Note: the PDK is modified. The flow below ran on ASAP7 with modified .lib files, in which the cells' delays, pin capacitances and power were randomly rescaled. The results are therefore not those of the original ASAP7. The other PDK files (.lef, .gds, wire RC) are unchanged.

<file path="src/rtl/symbol_downsampler_pkg.sv">
// Shared definitions for the RX symbol downsampler and its TX-side counterpart.
package symbol_downsampler_pkg;

  localparam int unsigned DataWidth      = 4;
  localparam int unsigned DownsampleRate = 13;

  typedef enum logic [0:0] {
    StSearch = 1'b0,
    StLocked = 1'b1
  } state_e;

  // Counter width for a 0..n-1 range, never narrower than one bit.
  function automatic int unsigned cnt_width(input int unsigned n);
    return (n > 1) ? $clog2(n) : 1;
  endfunction

endpackage

</file>
<file path="src/rtl/mod_counter.sv">
// Free-running wrapping counter over 0..N-1 with a synchronous load.
module mod_counter
  import symbol_downsampler_pkg::*;
#(
  parameter int unsigned N     = 13,
  parameter int unsigned Width = cnt_width(N)
) (
  input  logic             clk_i,
  input  logic             rst_i,
  input  logic             load_i,
  input  logic [Width-1:0] load_val_i,
  output logic [Width-1:0] cnt_o
);

  logic [Width-1:0] cnt_d, cnt_q;

  always_comb begin
    cnt_d = cnt_q;
    if (load_i) begin
      cnt_d = load_val_i;
    end else if (cnt_q == Width'(N - 1)) begin
      cnt_d = '0;
    end else begin
      cnt_d = cnt_q + Width'(1);
    end
  end

  always_ff @(posedge clk_i or posedge rst_i) begin
    if (rst_i) begin
      cnt_q <= '0;
    end else begin
      cnt_q <= cnt_d;
    end
  end

  assign cnt_o = cnt_q;

endmodule

</file>
<file path="src/rtl/symbol_downsampler.sv">
// Recovers one symbol per period from a zero-stuffed sample stream, acquiring
// and tracking symbol phase from the position of nonzero samples.
module symbol_downsampler
  import symbol_downsampler_pkg::*;
#(
  parameter int unsigned DOWNSAMPLE_RATE = DownsampleRate,
  parameter int unsigned DATA_WIDTH      = DataWidth,
  parameter int unsigned ERR_LIMIT       = 3,
  parameter int unsigned ZERO_LIMIT      = 16
) (
  input  logic                  clk,
  input  logic                  rst,
  input  logic [DATA_WIDTH-1:0] data_in,
  output logic [DATA_WIDTH-1:0] data_out,
  output logic                  data_valid,
  output logic                  locked,
  output logic                  phase_err
);

  localparam int unsigned CntW  = cnt_width(DOWNSAMPLE_RATE);
  localparam int unsigned ErrW  = $clog2(ERR_LIMIT + 1);
  localparam int unsigned ZeroW = $clog2(ZERO_LIMIT + 1);

  state_e                state_d, state_q;
  logic [ErrW-1:0]       err_cnt_d, err_cnt_q;
  logic [ZeroW-1:0]      zero_cnt_d, zero_cnt_q;
  logic [DATA_WIDTH-1:0] data_out_d, data_out_q;
  logic                  valid_d, valid_q;
  logic                  perr_d, perr_q;
  logic                  cnt_load;
  logic [CntW-1:0]       phase;
  logic                  nonzero;

  // The sample that (re)defines phase 0 is consumed now, so the counter resumes at 1.
  mod_counter #(
    .N     (DOWNSAMPLE_RATE),
    .Width (CntW)
  ) u_phase_cnt (
    .clk_i      (clk),
    .rst_i      (rst),
    .load_i     (cnt_load),
    .load_val_i (CntW'(1)),
    .cnt_o      (phase)
  );

  assign nonzero = |data_in;

  always_comb begin
    state_d    = state_q;
    err_cnt_d  = err_cnt_q;
    zero_cnt_d = zero_cnt_q;
    data_out_d = data_out_q;
    valid_d    = 1'b0;
    perr_d     = 1'b0;
    cnt_load   = 1'b0;

    unique case (state_q)
      StSearch: begin
        if (nonzero) begin
          state_d    = StLocked;
          data_out_d = data_in;
          valid_d    = 1'b1;
          cnt_load   = 1'b1;
          err_cnt_d  = '0;
          zero_cnt_d = '0;
        end
      end
      StLocked: begin
        if (phase == '0) begin
          // A zero in the symbol slot is still a legitimate symbol.
          data_out_d = data_in;
          valid_d    = 1'b1;
          if (nonzero) begin
            err_cnt_d  = '0;
            zero_cnt_d = '0;
          end else if (zero_cnt_q == ZeroW'(ZERO_LIMIT - 1)) begin
            state_d    = StSearch;
            zero_cnt_d = '0;
          end else begin
            zero_cnt_d = zero_cnt_q + ZeroW'(1);
          end
        end else if (nonzero) begin
          perr_d = 1'b1;
          if (err_cnt_q == ErrW'(ERR_LIMIT - 1)) begin
            data_out_d = data_in;
            valid_d    = 1'b1;
            cnt_load   = 1'b1;
            err_cnt_d  = '0;
            zero_cnt_d = '0;
          end else begin
            err_cnt_d = err_cnt_q + ErrW'(1);
          end
        end
      end
      default: state_d = StSearch;
    endcase
  end

  always_ff @(posedge clk or posedge rst) begin
    if (rst) begin
      state_q    <= StSearch;
      err_cnt_q  <= '0;
      zero_cnt_q <= '0;
      data_out_q <= '0;
      valid_q    <= 1'b0;
      perr_q     <= 1'b0;
    end else begin
      state_q    <= state_d;
      err_cnt_q  <= err_cnt_d;
      zero_cnt_q <= zero_cnt_d;
      data_out_q <= data_out_d;
      valid_q    <= valid_d;
      perr_q     <= perr_d;
    end
  end

  assign data_out   = data_out_q;
  assign data_valid = valid_q;
  assign locked     = (state_q == StLocked);
  assign phase_err  = perr_q;

endmodule

</file>
<file path="config.mk">
export PLATFORM = asap7
export DESIGN_NAME = symbol_downsampler
export DESIGN_NICKNAME = d
export VERILOG_FILES = /design/src/rtl/symbol_downsampler_pkg.sv /design/src/rtl/mod_counter.sv /design/src/rtl/symbol_downsampler.sv
export SDC_FILE = /design/constraint.sdc
export NUM_CORES = 1
export LEC_CHECK = 0
export CAP_MARGIN = 20
export CORE_ASPECT_RATIO = 1.4
export CORE_MARGIN = 1
export CORE_UTILIZATION = 45
export CORNER = WC
export CTS_BUF_LIST = BUFx8_ASAP7_75t_R
export DETAILED_ROUTE_END_ITERATION = 6
export DONT_BUFFER_PORTS = 1
export HOLD_SLACK_MARGIN = 3.0
export PLACE_DENSITY_LB_ADDON = 0.08
export SYNTH_ARGS = -nofsm -noshare
export SYNTH_HDL_FRONTEND = slang
export SYNTH_HIERARCHICAL = 1
export SYNTH_MINIMUM_KEEP_SIZE = 0
export SYNTH_SLANG_ARGS = --single-unit
export WC_NLDM_LIB_FILES = /design/modified/asap7sc7p5t_AO_RVT_SS_nldm_211120.lib /design/modified/asap7sc7p5t_INVBUF_RVT_SS_nldm_220122.lib /design/modified/asap7sc7p5t_OA_RVT_SS_nldm_211120.lib /design/modified/asap7sc7p5t_SIMPLE_RVT_SS_nldm_211120.lib /design/modified/asap7sc7p5t_SEQ_RVT_SS_nldm_220123.lib
</file>
<file path="constraint.sdc">
# times in ps, capacitances in fF
create_clock -name clk -period 440 [get_ports clk]
set_input_delay 44 -clock clk [delete_from_list [all_inputs] [get_ports clk]]
set_output_delay 44 -clock clk [all_outputs]
set_load 2 [all_outputs]
</file>
<file path="asap7_excerpts/config.mk">
# Excerpt of asap7/config.mk
# The design's config.mk overrides what is set with ?=.
export DONT_USE_CELLS          = *x1p*_ASAP7* *xp*_ASAP7*
export DONT_USE_CELLS          += SDF* ICG*
export PLACE_DENSITY ?= 0.60
export MIN_ROUTING_LAYER       ?= M2
export MIN_CLK_ROUTING_LAYER   ?= M4
export MAX_ROUTING_LAYER       ?= M7
</file>
<file path="asap7_excerpts/tech.lef">
# Excerpt of asap7/lef/asap7_tech_1x_201209.lef
LAYER M1
  TYPE ROUTING ;
  DIRECTION VERTICAL ;
  PITCH 0.036 ;
  WIDTH 0.018 ;
END M1
LAYER M2
  TYPE ROUTING ;
  DIRECTION HORIZONTAL ;
  WIDTH 0.018 ;
  PITCH 0.045 0.036 ;
END M2
LAYER M3
  TYPE ROUTING ;
  DIRECTION VERTICAL ;
  PITCH 0.036 ;
  WIDTH 0.018 ;
END M3
LAYER M4
  TYPE ROUTING ;
  DIRECTION HORIZONTAL ;
  PITCH 0.048 ;
  WIDTH 0.024 ;
END M4
LAYER M5
  TYPE ROUTING ;
  DIRECTION VERTICAL ;
  PITCH 0.048 ;
  WIDTH 0.024 ;
END M5
LAYER M6
  TYPE ROUTING ;
  DIRECTION HORIZONTAL ;
  PITCH 0.064 ;
  WIDTH 0.032 ;
END M6
LAYER M7
  TYPE ROUTING ;
  DIRECTION VERTICAL ;
  PITCH 0.064 ;
  WIDTH 0.032 ;
  TYPE ROUTING ;
  DIRECTION VERTICAL ;
END M7
# Excerpt of asap7/lef/asap7sc7p5t_28_R_1x_220121a.lef
SITE asap7sc7p5t
  CLASS CORE ;
  SIZE 0.054 BY 0.270 ;
END asap7sc7p5t
</file>
<file path="asap7_excerpts/setRC.tcl">
# Excerpt of asap7/setRC.tcl
# kohm/um and fF/um, for estimates until the routed wires are extracted.
set_layer_rc -layer M2 -resistance 4.62311E-02 -capacitance 1.84542E-01
set_layer_rc -layer M3 -resistance 3.63251E-02 -capacitance 1.53955E-01
set_layer_rc -layer M4 -resistance 2.03083E-02 -capacitance 1.89434E-01
set_layer_rc -layer M5 -resistance 1.93005E-02 -capacitance 1.71593E-01
set_layer_rc -layer M6 -resistance 1.18619E-02 -capacitance 1.76146E-01
set_layer_rc -layer M7 -resistance 1.25311E-02 -capacitance 1.47030E-01
set_wire_rc -signal -resistance 3.23151E-02 -capacitance 1.73323E-01
set_wire_rc -clock -resistance 5.13971E-02 -capacitance 1.44549E-01
</file>
<file path="asap7_excerpts/modified/cells.lib">
/* modified .lib (not the original values) */
/* Excerpt of the modified library that the flow read. It holds, for a selection of cell families,
   the type with the most instances after synthesis of run 1. It also covers part of the worst setup
   path after layout of run 1. Some of that path's arcs have their delay table, with only the index
   points near the path's slews and loads. Further tables are examples, with their first few index
   points only. Units and nominal conditions, the same in each file, are given once. Everything else
   is left out. */
/* /design/modified/asap7sc7p5t_AO_RVT_SS_nldm_211120.lib (modified) */
library (asap7sc7p5t_AO_RVT_SS_nldm_211120) {
  delay_model : table_lookup;
  capacitive_load_unit (1,ff);
  leakage_power_unit : "1pW";
  time_unit : "1ps";
  voltage_unit : "1V";
  input_threshold_pct_fall : 50;
  input_threshold_pct_rise : 50;
  nom_voltage : 0.63;
  output_threshold_pct_fall : 50;
  output_threshold_pct_rise : 50;
  slew_lower_threshold_pct_fall : 10;
  slew_lower_threshold_pct_rise : 10;
  slew_upper_threshold_pct_fall : 90;
  slew_upper_threshold_pct_rise : 90;
  lu_table_template (delay_template_7x7_x1) {
    variable_1 : input_net_transition;
    variable_2 : total_output_net_capacitance;
  }
  power_lut_template (power_template_7x7_x1) {
    variable_1 : input_transition_time;
    variable_2 : total_output_net_capacitance;
  }
  cell (AO21x1_ASAP7_75t_R) {
    area : 0.08748;
    leakage_power () {
      value : 622.272;
    }
    pin (Y) {
      direction : output;
      function : "(A1 * A2) + (B)";
      max_capacitance : 46.08;
      timing () {
        related_pin : "A1";
        timing_sense : positive_unate;
        timing_type : combinational;
        cell_rise (delay_template_7x7_x1) {
          index_1 ("5, 10");
          index_2 ("0.72, 1.44, 2.88");
          values ( \
            "12.0199, 14.5776, 19.29", \
            "12.635, 15.1943, 19.906" \
          );
        }
      }
      internal_power () {
        related_pin : "B";
        when : "(!A1 * !A2)";
        rise_power (power_template_7x7_x1) {
          index_1 ("5, 10");
          index_2 ("0.72, 1.44");
          values ( \
            "0.0751363, 0.0776012", \
            "0.0729599, 0.0755201" \
          );
        }
      }
    }
    pin (A1) {
      direction : input;
      capacitance : 0.38588;
    }
    pin (A2) {
      direction : input;
      capacitance : 0.396189;
    }
    pin (B) {
      direction : input;
      capacitance : 0.396856;
    }
  }
}
/* /design/modified/asap7sc7p5t_INVBUF_RVT_SS_nldm_220122.lib (modified) */
library (asap7sc7p5t_INVBUF_RVT_SS_nldm_211120) {
  lu_table_template (delay_template_7x7_x1) {
    variable_1 : input_net_transition;
    variable_2 : total_output_net_capacitance;
  }
  cell (BUFx2_ASAP7_75t_R) {
    area : 0.0729;
    leakage_power () {
      value : 924.091;
    }
    pin (Y) {
      direction : output;
      function : "A";
      max_capacitance : 92.16;
      timing () {
        related_pin : "A";
        timing_sense : positive_unate;
        timing_type : combinational;
        cell_rise (delay_template_7x7_x1) {
          index_1 ("5, 10");
          index_2 ("1.44, 2.88");
          values ( \
            "22.6986, 27.6255", \
            "24.4629, 29.4118" \
          );
        }
      }
    }
    pin (A) {
      direction : input;
      capacitance : 0.552085;
    }
  }
  cell (INVx1_ASAP7_75t_R) {
    area : 0.04374;
    leakage_power () {
      value : 452.581;
    }
    pin (Y) {
      direction : output;
      function : "!A";
      max_capacitance : 46.08;
      timing () {
        related_pin : "A";
        timing_sense : negative_unate;
        timing_type : combinational;
        cell_fall (delay_template_7x7_x1) {
          index_1 ("80, 160");
          index_2 ("1.44, 2.88");
          values ( \
            "17.0951, 23.3347", \
            "23.251, 31.849" \
          );
        }
      }
    }
    pin (A) {
      direction : input;
      capacitance : 0.54404;
    }
  }
}
/* /design/modified/asap7sc7p5t_OA_RVT_SS_nldm_211120.lib (modified) */
library (asap7sc7p5t_OA_RVT_SS_nldm_211120) {
  lu_table_template (delay_template_7x7_x1) {
    variable_1 : input_net_transition;
    variable_2 : total_output_net_capacitance;
  }
  power_lut_template (power_template_7x7_x1) {
    variable_1 : input_transition_time;
    variable_2 : total_output_net_capacitance;
  }
  cell (OA21x2_ASAP7_75t_R) {
    area : 0.10206;
    leakage_power () {
      value : 1846.8;
    }
    pin (Y) {
      direction : output;
      function : "(A1 * B) + (A2 * B)";
      max_capacitance : 92.16;
      timing () {
        related_pin : "A1";
        timing_sense : positive_unate;
        timing_type : combinational;
        cell_rise (delay_template_7x7_x1) {
          index_1 ("5, 10, 20");
          index_2 ("1.44, 2.88");
          values ( \
            "16.0046, 19.0797", \
            "16.8161, 19.8955", \
            "18.6458, 21.7105" \
          );
        }
      }
      internal_power () {
        related_pin : "B";
        when : "(!A1 * A2)";
        rise_power (power_template_7x7_x1) {
          index_1 ("5, 10");
          index_2 ("1.44, 2.88");
          values ( \
            "0.118382, 0.123583", \
            "0.116726, 0.121743" \
          );
        }
      }
    }
    pin (A1) {
      direction : input;
      capacitance : 0.487355;
    }
    pin (A2) {
      direction : input;
      capacitance : 0.515778;
    }
    pin (B) {
      direction : input;
      capacitance : 0.505028;
    }
  }
}
/* /design/modified/asap7sc7p5t_SIMPLE_RVT_SS_nldm_211120.lib (modified) */
library (asap7sc7p5t_SIMPLE_RVT_SS_nldm_211120) {
  lu_table_template (delay_template_7x7_x1) {
    variable_1 : input_net_transition;
    variable_2 : total_output_net_capacitance;
  }
  cell (AND2x2_ASAP7_75t_R) {
    area : 0.08748;
    leakage_power () {
      value : 1377.66;
    }
    pin (Y) {
      direction : output;
      function : "(A * B)";
      max_capacitance : 92.16;
      timing () {
        related_pin : "A";
        timing_sense : positive_unate;
        timing_type : combinational;
        cell_rise (delay_template_7x7_x1) {
          index_1 ("5, 10");
          index_2 ("1.44, 2.88");
          values ( \
            "19.2655, 23.1284", \
            "20.2363, 24.0974" \
          );
        }
      }
    }
    pin (A) {
      direction : input;
      capacitance : 0.375897;
    }
    pin (B) {
      direction : input;
      capacitance : 0.411926;
    }
  }
  cell (NAND2x1_ASAP7_75t_R) {
    area : 0.08748;
    leakage_power () {
      value : 428.358;
    }
    pin (Y) {
      direction : output;
      function : "(!A) + (!B)";
      max_capacitance : 46.08;
    }
    pin (A) {
      direction : input;
      capacitance : 0.971144;
    }
    pin (B) {
      direction : input;
      capacitance : 0.970666;
    }
  }
  cell (NAND3x1_ASAP7_75t_R) {
    area : 0.16038;
    pin (Y) {
      direction : output;
      function : "(!A) + (!B) + (!C)";
      max_capacitance : 46.08;
      timing () {
        related_pin : "C";
        timing_sense : negative_unate;
        timing_type : combinational;
        cell_rise (delay_template_7x7_x1) {
          index_1 ("10, 20, 40, 80");
          index_2 ("0.72, 1.44, 2.88");
          values ( \
            "14.2903, 17.4132, 23.5278", \
            "16.4555, 19.6492, 25.6992", \
            "21.1874, 24.3804, 30.4953", \
            "28.9722, 33.062, 40.1624" \
          );
        }
      }
    }
    pin (A) {
      direction : input;
      capacitance : 1.26557;
    }
    pin (B) {
      direction : input;
      capacitance : 1.22967;
    }
    pin (C) {
      direction : input;
      capacitance : 1.17524;
    }
  }
  cell (NOR2x1_ASAP7_75t_R) {
    area : 0.08748;
    leakage_power () {
      value : 541.012;
    }
    pin (Y) {
      direction : output;
      function : "(!A * !B)";
      max_capacitance : 46.08;
      timing () {
        related_pin : "A";
        timing_sense : negative_unate;
        timing_type : combinational;
        cell_rise (delay_template_7x7_x1) {
          index_1 ("5, 10, 20");
          index_2 ("0.72, 1.44");
          values ( \
            "8.08793, 10.785", \
            "9.03454, 11.7516", \
            "10.6733, 13.4106" \
          );
        }
      }
    }
    pin (A) {
      direction : input;
      capacitance : 0.73336;
    }
    pin (B) {
      direction : input;
      capacitance : 0.74541;
    }
  }
  cell (OR2x2_ASAP7_75t_R) {
    area : 0.08748;
    pin (Y) {
      direction : output;
      function : "(A) + (B)";
      max_capacitance : 92.16;
      timing () {
        related_pin : "B";
        timing_sense : positive_unate;
        timing_type : combinational;
        cell_fall (delay_template_7x7_x1) {
          index_1 ("20, 40, 80");
          index_2 ("1.44, 2.88");
          values ( \
            "28.7082, 32.5816", \
            "33.3268, 37.1695", \
            "40.6492, 44.664" \
          );
        }
      }
    }
    pin (A) {
      direction : input;
      capacitance : 0.368967;
    }
    pin (B) {
      direction : input;
      capacitance : 0.37972;
    }
  }
  cell (OR3x1_ASAP7_75t_R) {
    area : 0.08748;
    leakage_power () {
      value : 793.148;
    }
    pin (Y) {
      direction : output;
      function : "(A) + (B) + (C)";
      max_capacitance : 46.08;
    }
    pin (A) {
      direction : input;
      capacitance : 0.42836;
    }
    pin (B) {
      direction : input;
      capacitance : 0.398504;
    }
    pin (C) {
      direction : input;
      capacitance : 0.398911;
    }
  }
  cell (OR4x1_ASAP7_75t_R) {
    area : 0.10206;
    pin (Y) {
      direction : output;
      function : "(A) + (B) + (C) + (D)";
      max_capacitance : 46.08;
      timing () {
        related_pin : "C";
        timing_sense : positive_unate;
        timing_type : combinational;
        cell_fall (delay_template_7x7_x1) {
          index_1 ("10, 20, 40");
          index_2 ("0.72, 1.44, 2.88, 5.76");
          values ( \
            "42.0555, 46.728, 54.1984, 66.5738", \
            "43.4384, 48.1056, 55.5785, 67.952", \
            "45.9968, 50.6603, 58.142, 70.5039" \
          );
        }
      }
    }
    pin (A) {
      direction : input;
      capacitance : 0.432111;
    }
    pin (B) {
      direction : input;
      capacitance : 0.397706;
    }
    pin (C) {
      direction : input;
      capacitance : 0.394565;
    }
    pin (D) {
      direction : input;
      capacitance : 0.409458;
    }
  }
  cell (TIEHIx1_ASAP7_75t_R) {
    area : 0.04374;
    leakage_power () {
      value : 0.485264;
    }
    pin (H) {
      direction : output;
      function : "1";
    }
  }
  cell (XOR2x2_ASAP7_75t_R) {
    area : 0.16038;
    leakage_power () {
      value : 1514.1;
    }
    pin (Y) {
      direction : output;
      function : "(A * !B) + (!A * B)";
      max_capacitance : 92.16;
      timing () {
        related_pin : "A";
        timing_sense : positive_unate;
        timing_type : combinational;
        when : "!B";
        cell_rise (delay_template_7x7_x1) {
          index_1 ("5, 10");
          index_2 ("1.44, 2.88, 5.76");
          values ( \
            "19.114, 22.6469, 28.7341", \
            "19.9568, 23.4822, 29.5651" \
          );
        }
      }
    }
    pin (A) {
      direction : input;
      capacitance : 0.813365;
    }
    pin (B) {
      direction : input;
      capacitance : 0.86511;
    }
  }
}
/* /design/modified/asap7sc7p5t_SEQ_RVT_SS_nldm_220123.lib (modified) */
library (asap7sc7p5t_SEQ_RVT_SS_nldm_220123) {
  lu_table_template (delay_template_7x7) {
    variable_1 : input_net_transition;
    variable_2 : total_output_net_capacitance;
  }
  power_lut_template (passive_power_template_7x1) {
    variable_1 : input_transition_time;
  }
  cell (DFFASRHQNx1_ASAP7_75t_R) {
    area : 0.37908;
    leakage_power () {
      value : 2362.59;
    }
    pin (QN) {
      direction : output;
      function : "IQN";
      max_capacitance : 46.08;
      timing () {
        related_pin : "CLK";
        timing_sense : non_unate;
        timing_type : rising_edge;
        cell_rise (delay_template_7x7) {
          index_1 ("10, 20, 40");
          index_2 ("2.88, 5.76");
          values ( \
            "86.0232, 105.436", \
            "89.2664, 108.68", \
            "95.2859, 114.706" \
          );
        }
      }
    }
    pin (CLK) {
      direction : input;
      capacitance : 0.48172;
      internal_power () {
        when : "(!D * !RESETN * !SETN * !QN)";
        rise_power (passive_power_template_7x1) {
          index_1 ("5, 10");
          values ( \
            "0.290807, 0.288654" \
          );
        }
      }
    }
    pin (D) {
      direction : input;
      capacitance : 0.58587;
    }
    pin (RESETN) {
      direction : input;
      capacitance : 0.781468;
    }
    pin (SETN) {
      direction : input;
      capacitance : 1.13932;
    }
    ff (IQN,IQNN) {
      clear : "!SETN";
      clocked_on : "CLK";
      next_state : "!D";
      preset : "!RESETN";
    }
  }
}
</file>
Results with the modified .lib:
**The excerpt's cells in the synthesized netlist of run 1**

Instances and area:

| library cell | count | total area (um2) |
|---|---|---|
| INVx1 | 19 | 0.831 |
| DFFASRHQNx1 | 18 | 6.823 |
| AO21x1 | 14 | 1.225 |
| OA21x2 | 11 | 1.123 |
| OR3x1 | 8 | 0.700 |
| BUFx2 | 8 | 0.583 |
| OR4x1 | 6 | 0.612 |
| NOR2x1 | 6 | 0.525 |
| AND2x2 | 3 | 0.262 |
| OR2x2 | 3 | 0.262 |
| NAND2x1 | 2 | 0.175 |
| TIEHIx1 | 2 | 0.087 |
| NAND3x1 | 1 | 0.160 |
| XOR2x2 | 1 | 0.160 |
| types not in the excerpt (15) | 23 | 2.683 |
| all cells | 125 | 16.213 |

**Slew, load and delay along the final worst setup path of run 1**

With extracted wires. A load is pins plus wire; the timer also models wire resistance, so a delay can differ from the table's value at that load.

- Path type: register to register
- Clock arrival at the launching flip-flop: 58.0 ps

Arc by arc:

| library cell | timing arc | edges | wire delay to the input (ps) | slew at the input (ps) | load capacitance (fF) | arc delay (ps) | arrival at the output (ps) |
|---|---|---|---|---|---|---|---|
| DFFASRHQNx1 | CLK->QN | rise->rise | 0.0 | 20.3 | 4.83 | 102.3 | 160.3 |
| INVx1 | A->Y | rise->fall | 0.5 | 80.0 | 1.82 | 18.7 | 179.5 |
| OR4x1 | C->Y | fall->fall | 0.1 | 20.4 | 4.37 | 61.8 | 241.4 |
| OR2x2 | B->Y | fall->fall | 0.6 | 45.6 | 1.57 | 34.6 | 276.6 |
| OR4x1 | C->Y | fall->fall | 0.1 | 14.5 | 1.42 | 47.2 | 323.9 |
| NAND3x1 | C->Y | fall->rise | 0.1 | 22.9 | 0.86 | 17.8 | 341.8 |

- Data arrival time: 341.9 ps
- Data required time: 473.2 ps
- Path slack: 131.3 ps

Results with the modified .lib:
==> results.py, run 1 <==
metrics = {
    "final_layout": {
        "diodes": 0,
        "post-route-util_pct": 51.6,
        "final_nets": 147,
        "final_layout_size_suffix_gt1_share_pct": 25.0,
        "area_delta_synth_final_pct": 12.1,
    },
    "place": {
        "dp.final_hpwl_um": 197,
        "gp_congestion": 0.485,
        "portBuffers": 0,
    },
    "timing": {
        "setup_viol": 0,
        "rsz0062_at_grt": "false",
        "drv_slew": 0,
        "tightest_slew_ps": 113,
        "fmax_mhz": 3240,
        "hold_viol_final": 0,
        "post-route-min-period_ps": 309,
        "period_share_pct": 70.2,
        "relSlewSlack_pct": 64.7,
        "clock_skew_ps": 2.34,
        "finalSetupTns_ps": 0,
    },
    "die": {
        "start_util_pct": 46.0,
        "die_w_um": 7.07,
        "die_y_um": 9.10,
        "rows": 26,
        "core_area_um2": 35.3,
        "dieArea_um2": 64.4,
        "ios": 13,
    },
    "drt": {
        "ant_nets": 0,
        "via_per_inst": 5.37,
        "first_iter_violations": 7,
        "drc_errors": 0,
        "first_pass_iters": 2,
        "post_drt_wl_per_cell_um": 1.36,
        "vias": 1031,
        "wl_um": 261,
    },
    "setup_path": {
        "end_kind": "flop",
        "r2r-end": "zero_cnt_q[3]",
        "crit_arrival_ps": 342,
        "path_class": "reg -> reg",
        "crit_fanout": 8,
        "r2r-start": "u_phase_cnt/cnt_o[0]",
        "startpoint_type": "flop",
        "r2r_slack_ps": 131,
        "cp.required_ps": 473,
        "reg2reg_depth": 5,
    },
    "power": {
        "swShare_pct": 32.1,
        "comb_power_share_pct": 38.9,
        "switchingPower_uw": 57.7,
        "pwr-share-seq_pct": 45.2,
        "power.internal_uw": 122,
        "vdd_drop_max_mv": 3.28,
        "powerDensity_nw_per_um2": 9880,
        "pwr-share-clk_pct": 15.8,
        "leakagePower_uw": 0.0956,
    },
    "cts": {
        "path_clk_slew_ps": 20,
        "postCtsSetupRepairBufs": 0,
        "cts_max_path_buffers": 2,
        "cts_tree": "built",
        "h-tree-depth": 1,
        "root_buffer": "BUFx8",
        "insertion_delay_ps": 59,
        "cts.sinks": 18,
        "numCtsBuffers": 3,
    },
    "global_route": {
        "grt_pass1_wl_um": 437,
        "grt_max_degree": 16,
        "grt_pass1_vias": 977,
        "grt_usage_pct": 5.46,
        "grt_overflow_total": 0,
    },
    "logic_synthesis": {
        "syn_inst": 125,
        "synthDistinctLibCells": 29,
        "yosys_warnings": 33,
        "yosysSeqAreaShare_pct": 42.1,
        "avgSynthCellArea_um2": 0.130,
        "syn-cell-area_um2": 16.2,
        "ys_seq_elements": 18,
    },
    "outcome": {
        "status": "finished, final reports clean",
    },
    "hold_path": {
        "min-delay-path-class": "in -> async",
    },
    "run": {
        "cap_viol_max_count": 0,
    },
}
==> worst max path at each step <==
| stage | startpoint | endpoint | slack (ps) | cells after the start |
|---|---|---|---|---|
| after global placement | u_phase_cnt/cnt_o[0] | zero_cnt_q[3] | 139 | 5 |
| after global routing | u_phase_cnt/cnt_o[0] | zero_cnt_q[3] | 125 | 5 |
| after floorplan | u_phase_cnt/cnt_o[0] | u_phase_cnt/cnt_o[0] | 133 | 8 |
| after detailed placement | u_phase_cnt/cnt_o[0] | zero_cnt_q[3] | 136 | 5 |
| after CTS | u_phase_cnt/cnt_o[0] | zero_cnt_q[3] | 134 | 5 |
| final | u_phase_cnt/cnt_o[0] | zero_cnt_q[3] | 131 | 5 |
==> cells in the final DEF (no fill, tap or decap), drive strengths merged, types with 3 or more instances in the layout <==
cell type  count
INV           23
TIEHI         19
DFFASRHQN     18
AO21          14
OA21          11
BUF            9
OR3            8
OR4            7
NOR2           6
AND2           4
OR2            3
TIELO          3
AND3           3
==> routing by layer <==
layer  wire, µm  part of all wire [%]  up-vias  GRT usage (%)
M7            0                     0        -              0
M6            0                     0        0              0
M5            9                   3.4        0           1.95
M4           18                   6.9       11           1.75
M3          135                    52       48           11.4
M2           97                    37      561           11.4
M1            -                     -      411              -
==> registers in the layout, summed over array words and instances (netlist names) <==
| register | flops |
|---|---|
| locked | 1 |
| phase_err | 1 |
| err_cnt_q | 2 |
| u_phase_cnt/cnt_o | 4 |
| data_out | 4 |
| data_valid | 1 |
| zero_cnt_q | 5 |
==> power groups by stage <==
stage	logic, µW	registers [µW]	clock network [µW]
final	70.0	81.2	28.5
after global placement	68.6	82.1	0
after CTS	70.3	81.3	29.2
after floorplan	84.5	80.6	0
after detailed placement	69.2	82.2	0
after global routing	73.9	82.1	30.5
==> logic make-up after synthesis <==
family | synth area share (%)
flip-flops | 42.1
AO/OA/AOI/OAI | 20.2
other | 0.809
buffers and inverters | 14.9
AND/OR/NAND/NOR | 21.0
XOR/XNOR | 0.989
==> final cells by class <==
class,count,area (µm²)
clock buffer,3,0.525
clock inverter,1,0.0583
fill,204,17.1
inverter,22,1.02
multi-input combinational,68,6.84
sequential,18,6.82
tap,52,1.52
tie,22,0.962
timing repair buffer,6,0.437
==> stage by stage <==
step	hold slack, ps	cell area (µm²)	setup slack, ps	std cells	power (µW)
detailed placement	29.4	17.2	136	182	151
global placement	28.8	17.2	139	182	151
floorplan	28.2	17.0	133	144	165
finish	9.97	18.2	131	192	180
CTS	9.88	18.2	134	192	181
global route	10.0	18.2	125	192	187
==> critical path, stage by stage, from the launching register on <==
cell	delay [ps]
DFFASRHQNx1	102
INVx1	19
OR4x1	62
OR2x2	35
OR4x1	47
NAND3x1	18
==> cells in the mapped netlist <==
| library cell | n | share of area (%) |
|---|---|---|
| AND3x2 | 1 | 0.63 |
| TIELOx1 | 1 | 0.27 |
| BUFx2 | 8 | 3.6 |
| NOR2x1 | 6 | 3.2 |
| INVx1 | 19 | 5.1 |
| AND3x1 | 2 | 1.1 |
| NAND2x1 | 2 | 1.1 |
| OR2x2 | 3 | 1.6 |
| TIEHIx1 | 2 | 0.54 |
| INVx2 | 2 | 0.72 |
| AO32x1 | 2 | 1.4 |
| OA21x2 | 11 | 6.9 |
| AOI22x1 | 1 | 0.90 |
| DFFASRHQNx1 | 18 | 42 |
| NOR3x1 | 1 | 0.99 |
| AND2x2 | 3 | 1.6 |
| OR4x2 | 1 | 0.72 |
| XOR2x2 | 1 | 0.99 |
| OAI21x1 | 2 | 1.4 |
| AO33x2 | 1 | 0.90 |
| AND2x4 | 1 | 0.90 |
| AOI211x1 | 1 | 1.1 |
| OR4x1 | 6 | 3.8 |
| OR3x1 | 8 | 4.3 |
| INVx3 | 1 | 0.45 |
| BUFx3 | 1 | 0.54 |
| AO21x1 | 14 | 7.6 |
| NAND3x1 | 1 | 0.99 |
| BUFx6f | 5 | 4.5 |
==> timing repair <==
item | CTS | global route
gates resized for setup | 0 | 0
hold endpoints to repair | 22 | 0
hold buffers | 6 | 0
Note: power is estimated with default switching activity, not from simulation.
==> run 2: changes to the inputs <==
==> constraint.sdc (replaced) <==
# times in ps, capacitances in fF
create_clock -name clk -period 260 [get_ports clk]
set_input_delay 26 -clock clk [delete_from_list [all_inputs] [get_ports clk]]
set_output_delay 26 -clock clk [all_outputs]
set_load 2 [all_outputs]
Results with the modified .lib:
==> results.py, run 2 (synthesis gave the netlist of run 1 again) <==
metrics = {
    "outcome": {
        "status": "finished with violations",
        "violations": "negative setup slack",
    },
    "cts": {
        "root_buffer": "BUFx8",
        "insertion_delay_ps": 59,
        "numCtsBuffers": 3,
        "cts_tree": "built",
        "path_clk_slew_ps": 21,
        "cts_max_path_buffers": 2,
        "h-tree-depth": 1,
        "cts.sinks": 18,
        "cts_resized": 0,
    },
    "drt": {
        "post_drt_wl_per_cell_um": 1.34,
        "vias": 1132,
        "wl_um": 279,
        "drc_errors": 0,
        "first_pass_iters": 2,
        "ant_nets": 0,
        "via_per_inst": 5.44,
        "first_iter_violations": 15,
    },
    "timing": {
        "fmax_mhz": 3780,
        "relSlewSlack_pct": 64.8,
        "clock_skew_ps": 2.27,
        "rsz0062_at_grt": "true",
        "whs_ps": 5.46,
        "period_share_pct": 102,
        "post-route-min-period_ps": 265,
        "drv_slew": 0,
        "hold_viol_final": 0,
        "setup_ws_ps": -4.53,
        "tightest_slew_ps": 113,
        "setup_viol": 2,
    },
    "final_layout": {
        "regMostFlops": "zero_cnt_q",
        "register_area_um2": 6.82,
        "fin_cells": 208,
        "multiInputGateArea_um2": 6.84,
        "final_common_cell": "BUFx2",
        "post-route-util_pct": 55.0,
        "final_nets": 163,
        "final_cell_mix": "21 x BUFx2, 19 x TIEHIx1, 18 x INVx1, 18 x DFFASRHQNx1, 14 x AO21x1",
        "area_delta_synth_final_pct": 19.6,
        "final_layout_size_suffix_gt1_share_pct": 33.3,
        "diodes": 0,
        "largest_reg_flops": 5,
        "fillers": 207,
    },
    "power": {
        "pwr-share-seq_pct": 40.8,
        "leakagePower_uw": 0.107,
        "switchingPower_uw": 106,
        "powerDensity_nw_per_um2": 16800,
        "power.internal_uw": 220,
        "vdd_drop_max_mv": 6.00,
        "comb_power_share_pct": 44.1,
        "pwr-share-clk_pct": 15.1,
        "swShare_pct": 32.5,
    },
    "setup_path": {
        "r2r-start": "u_phase_cnt/cnt_o[3]",
        "startpoint": "u_phase_cnt/cnt_o[3]",
        "crit_fanout": 7,
        "crit_arrival_ps": 298,
        "end_kind": "flop",
        "cp.required_ps": 294,
        "path_class": "reg -> reg",
        "startpoint_type": "flop",
    },
    "global_route": {
        "grt_overflow_total": 0,
        "grt_usage_pct": 5.82,
        "grt_pass1_wl_um": 472,
        "grt_max_degree": 15,
        "grt_pass1_vias": 1084,
    },
    "place": {
        "post-place-cells": 191,
        "dp.final_hpwl_um": 207,
        "gp_congestion": 0.516,
        "portBuffers": 0,
    },
    "die": {
        "rows": 26,
        "die_w_um": 7.07,
        "die_y_um": 9.10,
        "start_util_pct": 46.0,
        "ios": 13,
        "core_area_um2": 35.3,
        "dieArea_um2": 64.4,
    },
    "run": {
        "cap_viol_max_count": 0,
    },
    "hold_path": {
        "min-delay-path-class": "in -> reg",
        "worstHoldStart": "data_in[3]",
    },
}
[run 2: changes by cell type in the layout (fill, tap and decap cells not counted), sizes merged]
cell / previous run / this run
BUF: 9 / 25
[run 2: through the flow]
step | setup WS [ps] | instance area (µm²) | total power [µW] | setup TNS (ps)
2_1_floorplan | -34.8 | 17.2 | 285 | -162
3_3_place_gp | -4.32 | 17.9 | 268 | -8.04
3_5_place_dp | -7.00 | 17.9 | 269 | -12.7
4_1_cts | -4.81 | 19.3 | 324 | -9.02
5_1_grt | -9.72 | 19.4 | 336 | -22.8
6_report | -4.53 | 19.4 | 326 | -8.47
[run 2: layer usage]
layer | GRT usage, % | wire length, µm | vias to the layer above
M1 | - | - | 443
M2 | 11.4 | 101 | 640
M3 | 12.9 | 149 | 37
M4 | 1.75 | 17 | 12
M5 | 2.15 | 11 | 0
M6 | 0 | 0 | 0
M7 | 0 | 0 | -
[run 2: area by class of cell]
type / count / share of cell area [%]
well taps: 52 / 7.82
flip-flops and latches: 18 / 35.2
tie cells: 22 / 4.96
repair buffers: 22 / 8.35
clock buffers: 3 / 2.71
inverters: 22 / 5.41
multi-input cells: 68 / 35.3
clock inverters: 1 / 0.301
[run 2: power by group through the flow]
stage	Sequential, µW	Clock (µW)	Combinational [µW]
2_1_floorplan	136	0	148
3_3_place_gp	135	0	133
3_5_place_dp	135	0	133
4_1_cts	133	49.8	141
5_1_grt	134	51.6	150
6_report	133	49.2	143
[run 2: path summary, 6_finish.rpt]
kind	end	depth (start not counted)	slack, ps
worst max register to register	zero_cnt_q[3]	5	-5
min in group asynchronous	phase_err	3	16
worst max-delay path	zero_cnt_q[3]	5	-5
max in group asynchronous	data_valid	3	215
worst min-delay path	err_cnt_q[0]	3	5
worst min register to register	zero_cnt_q[4]	1	63
[run 2: timing repair]
action	CTS	global route
hold buffers	11	0
endpoints found under the hold margin	22	0
pin swaps	1	1
endpoints found under the setup margin	3	3
setup buffers	1	1
[run 2: worst max-delay path, cell delays in order (launching register included)]
cell and delay (ps):
DFFASRHQNx1 83, INVx2 9, OR4x1 59, OR2x2 33
OR4x1 42, NAND3x1 13
==> run 3: changes to the inputs <==
--- a/config.mk
+++ b/config.mk
@@ -6,9 +6,11 @@
 export NUM_CORES = 1
 export LEC_CHECK = 0
 export CAP_MARGIN = 20
+export CELL_PAD_IN_SITES_DETAIL_PLACEMENT = 1
+export CELL_PAD_IN_SITES_GLOBAL_PLACEMENT = 2
 export CORE_ASPECT_RATIO = 1.4
 export CORE_MARGIN = 1
-export CORE_UTILIZATION = 45
+export CORE_UTILIZATION = 38
 export CORNER = WC
 export CTS_BUF_LIST = BUFx8_ASAP7_75t_R
 export DETAILED_ROUTE_END_ITERATION = 6
Results with the modified .lib:
==> results.py, run 3 (synthesis gave the netlist of run 1 again) <==
metrics = {
    "die": {
        "die_y_um": 9.73,
        "die_w_um": 7.52,
        "core_area_um2": 41.2,
        "rows": 28,
        "start_util_pct": 39.3,
        "ios": 13,
        "dieArea_um2": 73.2,
    },
    "final_layout": {
        "post-route-util_pct": 48.1,
        "final_layout_size_suffix_gt1_share_pct": 35.2,
        "regMostFlops": "zero_cnt_q",
        "final_nets": 166,
        "final_cell_mix": "21 x BUFx2, 19 x TIEHIx1, 18 x INVx1, 18 x DFFASRHQNx1, 13 x AO21x1",
        "final_common_cell": "BUFx2",
        "area_delta_synth_final_pct": 22.4,
        "largest_reg_flops": 5,
        "diodes": 0,
        "fillers": 307,
    },
    "drt": {
        "vias": 1170,
        "wl_um": 310,
        "wl_m4_um": 18,
        "post_drt_wl_per_cell_um": 1.44,
        "ant_nets": 0,
        "drc_errors": 0,
        "via_per_inst": 5.44,
        "wl_m3_um": 165,
        "first_iter_violations": 6,
        "first_pass_iters": 2,
        "wl_m2_um": 113,
    },
    "setup_path": {
        "startpoint_type": "flop",
        "path_class": "reg -> reg",
        "crit_arrival_ps": 298,
        "r2r-start": "u_phase_cnt/cnt_o[3]",
        "r2r-end": "u_phase_cnt/cnt_o[0]",
        "end_kind": "flop",
        "reg2reg_depth": 7,
        "crit_fanout": 5,
        "cp.required_ps": 295,
        "r2r_slack_ps": -3,
    },
    "timing": {
        "whs_ps": 15.1,
        "fmax_mhz": 3810,
        "setup_ws_ps": -2.61,
        "relSlewSlack_pct": 65.2,
        "rsz0062_at_grt": "true",
        "setup_viol": 3,
        "hold_viol_final": 0,
        "post-route-min-period_ps": 263,
        "period_share_pct": 101,
        "clock_skew_ps": 2.06,
        "tightest_slew_ps": 111,
        "drv_slew": 0,
    },
    "place": {
        "portBuffers": 0,
        "dp.final_hpwl_um": 228,
        "gp_congestion": 0.495,
    },
    "cts": {
        "numCtsBuffers": 3,
        "path_clk_slew_ps": 21,
        "root_buffer": "BUFx8",
        "h-tree-depth": 1,
        "cts.sinks": 18,
        "cts_max_path_buffers": 2,
        "insertion_delay_ps": 59,
        "cts_tree": "built",
    },
    "hold_path": {
        "worstHoldStart": "data_in[3]",
        "min-delay-path-class": "in -> reg",
        "whs_path_depth": 3,
        "hold_end": "zero_cnt_q[3]",
    },
    "power": {
        "powerDensity_nw_per_um2": 16900,
        "leakagePower_uw": 0.111,
        "vdd_drop_max_mv": 6.43,
        "power_uw": 335,
    },
    "global_route": {
        "grt_pass1_wl_um": 503,
        "grt_pass1_vias": 1145,
        "grt_max_degree": 15,
        "grt_overflow_total": 0,
        "grt_usage_pct": 5.29,
    },
    "run": {
        "cap_viol_max_count": 0,
    },
    "outcome": {
        "status": "finished with violations",
        "violations": "negative setup slack",
    },
}
-- run 3: repair_timing --
item | in CTS | in global routing
hold endpoints to repair | 22 | 0
resized for setup | 0 | 3
pin swaps | 2 | 5
hold buffers | 11 | 0
setup buffers | 2 | 2
setup endpoints to repair | 2 | 6
-- run 3: area by class of cell --
cell class	count	area, µm²	area share, %
well taps	56	1.63	8.23
clock inverters	1	0.0583	0.294
multi-input cells	68	6.85	34.5
clock buffers	3	0.525	2.65
tie cells	22	0.962	4.85
repair buffers	25	1.94	9.77
flip-flops and latches	18	6.82	34.4
inverters	22	1.05	5.29
-- run 3: metrics by stage --
stage / TNS, ps / instance area [µm²] / setup WS (ps) / cells
finish: -6.55 / 19.8 / -2.61 / 215
global route: -39.2 / 19.8 / -10.5 / 215
CTS: -11.7 / 19.7 / -4.64 / 213
detailed placement: -14.8 / 18.1 / -7.68 / 196
global placement: -12.0 / 18.1 / -6.28 / 196
floorplan: -162 / 17.2 / -34.8 / 144
-- run 3: worst max-delay path by stage --
| stage | startpoint | endpoint | slack (ps) | cells past startpoint |
|---|---|---|---|---|
| global route | u_phase_cnt/cnt_o[3] | u_phase_cnt/cnt_o[0] | -10 | 7 |
| detailed placement | u_phase_cnt/cnt_o[1] | zero_cnt_q[3] | -8 | 5 |
| floorplan | u_phase_cnt/cnt_o[0] | u_phase_cnt/cnt_o[0] | -35 | 8 |
| global placement | u_phase_cnt/cnt_o[1] | zero_cnt_q[3] | -6 | 5 |
| CTS | u_phase_cnt/cnt_o[1] | zero_cnt_q[1] | -5 | 6 |
| finish | u_phase_cnt/cnt_o[3] | u_phase_cnt/cnt_o[0] | -3 | 7 |
-- run 3: where the power goes --
part	leakage, µW	internal [µW]	switching, µW
logic	0.0820	79.7	73.0
registers	0.0239	120	12.9
clock network	0.00530	25.9	22.8
-- run 3: metal layers --
| metal | up-vias | part of all wire [%] | global-route usage (%) |
|---|---|---|---|
| M7 | - | 0 | 0 |
| M6 | 0 | 0 | 0 |
| M5 | 0 | 3.9 | 2.54 |
| M4 | 14 | 5.8 | 1.23 |
| M3 | 45 | 53 | 11.5 |
| M2 | 662 | 36 | 10.3 |
| M1 | 449 | - | - |
-- run 3: critical path: stages (launching register included) --
cell and delay, ps:
DFFASRHQNx1 83, INVx2 9, OR4x1 51, BUFx3 34, AO21x2 21, INVx3 7, AND3x1 22, AO21x1 11
